[config.mk]
export PLATFORM = asap7
export DESIGN_NAME = retire_trace_buffer_flat
export DESIGN_NICKNAME = d
export VERILOG_FILES = /design/src/rtl/retire_trace_buffer_if.sv /design/src/rtl/retire_trace_buffer.sv /design/src/flat_wrapper.sv
export SDC_FILE = /design/constraint.sdc
export NUM_CORES = 2
export LEC_CHECK = 0
export BUFFER_PORTS_ARGS = -buffer_cell BUFx2_ASAP7_75t_R
export CAP_MARGIN = 15
export CORE_MARGIN = 1
export CORE_UTILIZATION = 43
export CORNER = BC
export CTS_CLUSTER_DIAMETER = 5
export DETAILED_ROUTE_END_ITERATION = 16
export GPL_TIMING_DRIVEN = 1
export PLACE_DENSITY = 0.63
export SLEW_MARGIN = 20
export SYNTH_ARGS = -nofsm -noshare
export SYNTH_HDL_FRONTEND = slang
export SYNTH_SLANG_ARGS = --single-unit
[constraint.sdc]
# times in ps, capacitances in fF
create_clock -name clk -period 320 [get_ports clk]
set_clock_uncertainty 15 [all_clocks]
set_input_delay 64 -clock clk [delete_from_list [all_inputs] [get_ports clk]]
set_output_delay 64 -clock clk [all_outputs]
set_load 0.5 [all_outputs]
[src/rtl/retire_trace_buffer_if.sv]
// Retirement capture bus and AXI-Stream style trace output of the retire trace buffer.
// The master side produces retirements and sinks records; the slave side is the buffer.
interface retire_trace_buffer_if;
  logic         retire_valid;
  logic [31:0]  retire_pc;
  logic [31:0]  retire_instr;
  logic [4:0]   retire_rd;
  logic         retire_rd_we;
  logic [31:0]  retire_data;
  logic         trace_tvalid;
  logic         trace_tready;
  logic [134:0] trace_tdata;

  modport master (
    output retire_valid, retire_pc, retire_instr, retire_rd, retire_rd_we, retire_data,
    output trace_tready,
    input  trace_tvalid, trace_tdata
  );

  modport slave (
    input  retire_valid, retire_pc, retire_instr, retire_rd, retire_rd_we, retire_data,
    input  trace_tready,
    output trace_tvalid, trace_tdata
  );
endinterface

[src/rtl/retire_trace_buffer.sv]
// Never-stalling retirement trace FIFO: stamps each retired instruction with a cycle count,
// drops and counts records that do not fit, and marks the next stored record after a drop.
module retire_trace_buffer #(
  parameter int unsigned DEPTH      = 16,
  parameter int unsigned DROP_CNT_W = 16
) (
  input  logic                    clk,
  input  logic                    rst,
  input  logic                    trace_enable,
  input  logic                    trace_flush,
  retire_trace_buffer_if.slave    bus,
  output logic [$clog2(DEPTH):0]  trace_level,
  output logic [DROP_CNT_W-1:0]   drop_count
);
  localparam int unsigned AW = $clog2(DEPTH);
  localparam int unsigned LW = AW + 1;

  typedef struct packed {
    logic        gap;
    logic [31:0] cycle;
    logic [31:0] pc;
    logic [31:0] instr;
    logic [4:0]  rd;
    logic        we;
    logic [31:0] data;
  } rec_t;

  rec_t                  mem_q [DEPTH];
  rec_t                  wr_rec;
  logic [AW-1:0]         wr_ptr_q, wr_ptr_d;
  logic [AW-1:0]         rd_ptr_q, rd_ptr_d;
  logic [LW-1:0]         level_q, level_d;
  logic [DROP_CNT_W-1:0] drop_q, drop_d;
  logic                  gap_q, gap_d;
  logic [31:0]           cycle_q;
  wire  [31:0]           cycle_d;
  logic                  tvalid, full, push_req, pop, accept, wr_en, drop;

  assign cycle_d  = cycle_q + 32'd1;
  assign tvalid   = (level_q != '0);
  assign full     = (level_q == LW'(DEPTH));
  assign push_req = bus.retire_valid & trace_enable;
  assign pop      = tvalid & bus.trace_tready;
  // A full buffer still takes the record when the head leaves in the same cycle.
  assign accept   = push_req & (~full | pop);
  assign wr_en    = accept & ~trace_flush;
  assign drop     = push_req & ~accept & ~trace_flush;

  assign wr_rec = '{gap:   gap_q,
                    cycle: cycle_q,
                    pc:    bus.retire_pc,
                    instr: bus.retire_instr,
                    rd:    bus.retire_rd,
                    we:    bus.retire_rd_we,
                    data:  bus.retire_data};

  always_comb begin
    // NOTE: every signal gets a default first so no path through the block infers a latch.
    wr_ptr_d = wr_ptr_q;
    rd_ptr_d = rd_ptr_q;
    level_d  = level_q;
    drop_d   = drop_q;
    gap_d    = gap_q;
    if (trace_flush) begin
      wr_ptr_d = '0;
      rd_ptr_d = '0;
      level_d  = '0;
      drop_d   = '0;
      gap_d    = 1'b0;
    end else begin
      if (wr_en) wr_ptr_d = wr_ptr_q + AW'(1);
      if (pop)   rd_ptr_d = rd_ptr_q + AW'(1);
      case ({wr_en, pop})
        2'b10:   level_d = level_q + LW'(1);
        2'b01:   level_d = level_q - LW'(1);
        default: level_d = level_q;
      endcase
      if (wr_en) begin
        gap_d = 1'b0;
      end else if (drop) begin
        gap_d = 1'b1;
        if (drop_q != '1) drop_d = drop_q + DROP_CNT_W'(1);
      end
    end
  end

  // NOTE: sequential state uses non-blocking assignments so every flop samples pre-edge values.
  always_ff @(posedge clk) begin
    if (rst) begin
      wr_ptr_q <= '0;
      rd_ptr_q <= '0;
      level_q  <= '0;
      drop_q   <= '0;
      gap_q    <= 1'b0;
      cycle_q  <= '0;
    end else begin
      wr_ptr_q <= wr_ptr_d;
      rd_ptr_q <= rd_ptr_d;
      level_q  <= level_d;
      drop_q   <= drop_d;
      gap_q    <= gap_d;
      cycle_q  <= cycle_d;
    end
  end

  // NOTE: storage is deliberately not reset; the pointers define validity and tdata is gated.
  always_ff @(posedge clk) begin
    if (wr_en) mem_q[wr_ptr_q] <= wr_rec;
  end

  assign bus.trace_tvalid = tvalid;
  assign bus.trace_tdata  = tvalid ? mem_q[rd_ptr_q] : '0;
  assign trace_level      = level_q;
  assign drop_count       = drop_q;
endmodule

[src/flat_wrapper.sv]
// flat-port wrapper written by rule: the top's interface ports become plain ports
module retire_trace_buffer_flat 
#(
  parameter int unsigned DEPTH      = 16,
  parameter int unsigned DROP_CNT_W = 16
)
  (clk, rst, trace_enable, trace_flush, trace_level, drop_count, bus_retire_valid, bus_retire_pc, bus_retire_instr, bus_retire_rd, bus_retire_rd_we, bus_retire_data, bus_trace_tready, bus_trace_tvalid, bus_trace_tdata);
  retire_trace_buffer_if bus_i ();
  input  logic clk;
  input  logic rst;
  input  logic trace_enable;
  input  logic trace_flush;
  output logic [$clog2(DEPTH):0] trace_level;
  output logic [DROP_CNT_W-1:0] drop_count;
  input wire logic [$bits(bus_i.retire_valid)-1:0] bus_retire_valid;
  input wire logic [$bits(bus_i.retire_pc)-1:0] bus_retire_pc;
  input wire logic [$bits(bus_i.retire_instr)-1:0] bus_retire_instr;
  input wire logic [$bits(bus_i.retire_rd)-1:0] bus_retire_rd;
  input wire logic [$bits(bus_i.retire_rd_we)-1:0] bus_retire_rd_we;
  input wire logic [$bits(bus_i.retire_data)-1:0] bus_retire_data;
  input wire logic [$bits(bus_i.trace_tready)-1:0] bus_trace_tready;
  output wire logic [$bits(bus_i.trace_tvalid)-1:0] bus_trace_tvalid;
  output wire logic [$bits(bus_i.trace_tdata)-1:0] bus_trace_tdata;
  assign bus_i.retire_valid = bus_retire_valid;
  assign bus_i.retire_pc = bus_retire_pc;
  assign bus_i.retire_instr = bus_retire_instr;
  assign bus_i.retire_rd = bus_retire_rd;
  assign bus_i.retire_rd_we = bus_retire_rd_we;
  assign bus_i.retire_data = bus_retire_data;
  assign bus_i.trace_tready = bus_trace_tready;
  assign bus_trace_tvalid = bus_i.trace_tvalid;
  assign bus_trace_tdata = bus_i.trace_tdata;
  retire_trace_buffer #(.DEPTH(DEPTH), .DROP_CNT_W(DROP_CNT_W)) u_core (.clk(clk), .rst(rst), .trace_enable(trace_enable), .trace_flush(trace_flush), .bus(bus_i), .trace_level(trace_level), .drop_count(drop_count));
endmodule
==> impl_metrics.ini <==
[grt]
grt_max_degree = 65
grt_pass1_vias = 97910
grt_first_pass_wirelength_um = 57290
track_usage_pct = 12.20
grt_overflow = 0

[cts]
ctsLongestPathBuffers = 4
root_buffer = BUFx16f
cts_tree = built
clock_sinks = 2226
clk_pin_slew_ps = 9
clk_latency_ps = 109
h-tree-depth = 5
numCtsBuffers = 347

[timing]
max_slew_margin_pct = 48.16
holdWs_ps = 20.06
min_period_ps = 472.6
timing.final.crit_share_pct = 147.7
hold_viol = 0
rsz0062_at_grt = yes
setup_slack_ps = -152.6
tightest_slew_ps = 165.9
maxSlewViolCount = 0
setup_viol = 139
fmax_mhz = 2116

[final_layout]
fillers = 16080
drive_above_1_share_pct = 38.57
diodes = 0
nNetsFinal = 12880
fin_area_mm2 = 0.001825
final_common_cell = DFFHQNx1
area_delta_synth_final_pct = 22.29
final_cell_mix = 2223 x DFFHQNx1, 1541 x AO21x1, 1394 x NAND2x1, 1055 x AND2x2, 978 x INVx1

[logic_synthesis]
synthesis.area_mm2 = 0.001492
ys_ff_latch = 2226
synth_nets = 11960
synthCells = 11850
synth_top_area_cell = DFFHQNx1
synth_top_area_share_pct = 43.50
synth_seq_area_share_pct = 43.50
synth_area_leaders = DFFHQNx1 44%, AO21x1 9.0%, NAND2x1 8.3%
yosysWarnings = 1
syn_avg_cell_area_um2 = 0.1259
ys_types = 32

[worst_setup_path]
cp_num_cells = 8
crit_fanout = 44
critPathTopFamily = buffers and inverters
slowest_stage = DFFHQNx3
end_kind = output pin
reg2reg_from = u_core.trace_level[3]$_SDFFE_PP0P_
cp-endpoint = bus_trace_tdata[44]
rr_endpoint = u_core.mem_q[12][46]$_DFFE_PP_
worst-path-buf-inv = 5
worst-r2r-setup-slack_ps = -3
path_common_cell = BUFx12f
cp_cell_sequence = BUFx12f -> BUFx6f -> BUFx12f -> BUFx12f -> OA211x2 -> OR3x1 -> AO32x1 -> BUFx2
crit_type = reg2out
required_ps = 241
cp_data_arrival_time_ps = 394
max_stage_delay_ps = 53
start_kind = register
ff2ff_path_depth = 10

[route]
via_per_inst = 8.093
wl_m4_um = 4365
vias = 111000
drc = 0
postRouteAntennaNets = 0
m3_length_um = 19810
wl_per_cell_um = 2.925
wl_m2_um = 15120
drtIter0Drc = 2375
routed_wl_um = 40120
dr.pass1.iters = 4

[floorplanning]
die_x_um = 60.91
io_pins = 265
die-area_mm2 = 0.003710
initial_core_util_pct = 43.27
dieHeight_um = 60.91
coreArea_mm2 = 0.003449
num_rows = 217

[power]
power.static_leakage_nw = 1493
ir_drop_uv = 9984
power_w = 0.03776
power.density_mw_per_mm2 = 20690

[min_path]
holdPathStages = 7
hp-start = rst
hold_path.class = in2reg

[outcome]
failed_checks = negative setup slack
status = finished with violations

[place]
portBuffers = 264
placed_area_mm2 = 0.001534
dp_hpwl_um = 24680
place_congestion = 0.5688

[run]
cap_violations = 0
-- Yosys cell counts --
master / instances
OR5x1: 8
AND3x1: 26
AOI21x1: 291
BUFx4f: 12
OR2x2: 14
AND2x2: 1058
NOR3x1: 4
OR4x1: 25
DFFHQNx1: 2226
BUFx6f: 26
AOI211x1: 3
FAx1: 2
AO21x2: 30
BUFx2: 1007
AND3x2: 4
AO21x1: 1541
INVx1: 982
OA211x2: 959
AO211x2: 1
OR3x1: 423
BUFx3: 61
AND4x1: 11
OAI21x1: 155
OA21x2: 582
XOR2x2: 6
XNOR2x2: 9
AND5x1: 5
AOI221x1: 1
NAND2x1: 1411
AO32x1: 137
NOR2x1: 825
AND4x2: 3
-- sequential cells by signal, indices dropped and copies added, names as in the netlist, named ones only --
name,cells
u_core.mem_q,2160
u_core.cycle_q,32
u_core.drop_count,16
u_core.trace_level,5
u_core.rd_ptr_q,4
u_core.wr_ptr_q,4
u_core.gap_q,1
-- power by group --
| part | leakage, nW | total, W | switching [W] | internal [W] |
|---|---|---|---|---|
| clock network | 206 | 0.0242 | 0.00634 | 0.0178 |
| registers | 319 | 0.0112 | 0.000211 | 0.0110 |
| logic | 968 | 0.00242 | 0.00104 | 0.00138 |
-- how the worst min path moves through the flow --
stage                                           to  slack, ps
detailed placement  u_core.mem_q[2][126]$_DFFE_PP_         21
floorplan           u_core.mem_q[2][103]$_DFFE_PP_         20
global placement    u_core.mem_q[2][119]$_DFFE_PP_         20
finish               u_core.cycle_q[27]$_SDFF_PP0_         20
global route        u_core.mem_q[14][78]$_DFFE_PP_         16
CTS                 u_core.mem_q[14][78]$_DFFE_PP_        0.1
-- layer usage --
layer  GRT usage, %  vias up  part of all wire, %
M3            25.62     6952                   49
M4            2.708      785                   11
M6                0        2               0.0050
M7                0        -                    0
M2            29.15    62150                   38
M5            1.695        6                  2.0
M1                -    41100                    -
-- cell families after synthesis --
logic type               synth area share (%)
buffers and inverters                   8.504
adder cells (fa/ha/maj)               0.02736
flip-flops                              43.50
AND/OR/NAND/NOR                         22.47
AO/OA/AOI/OAI                           25.34
XOR/XNOR                               0.1612
-- per-stage QoR --
step	util [%]	setup TNS (ps)	worst slack (ps)	instances
finish	52.91	-15360	-152.6	13720
global route	52.91	-17311	-153.6	13720
CTS	52.22	-16841	-130.6	13600
detailed placement	44.47	-38.43	-5.865	12370
global placement	44.47	-37.90	-3.998	12370
floorplan	-	0	29.08	11850
-- cell type report --
| class | count | area, um2 | area share, % |
|---|---|---|---|
| flip-flops and latches | 2226 | 649.2 | 35.58 |
| well taps | 653 | 19.04 | 1.044 |
| inverters | 982 | 43.08 | 2.361 |
| multi-input cells | 7534 | 718.8 | 39.39 |
| clock inverters | 149 | 25.27 | 1.385 |
| repair buffers | 1676 | 183.1 | 10.03 |
| clock buffers | 495 | 186.3 | 10.21 |
-- worst min-delay path: cells and delay by family --
kind | cells | cell delay (ps)
buf+inv | 5 | 68
compound gates | 2 | 18
-- what timing repair did --
action                      CTS  global route
hold endpoints to repair   1671             0
gates resized for setup     198           230
cloned                       26            59
setup buffers                10            56
setup endpoints to repair   136           200
pin swaps                    12            89
hold buffers                548             0
Note: power is estimated with default switching activity, not from simulation.
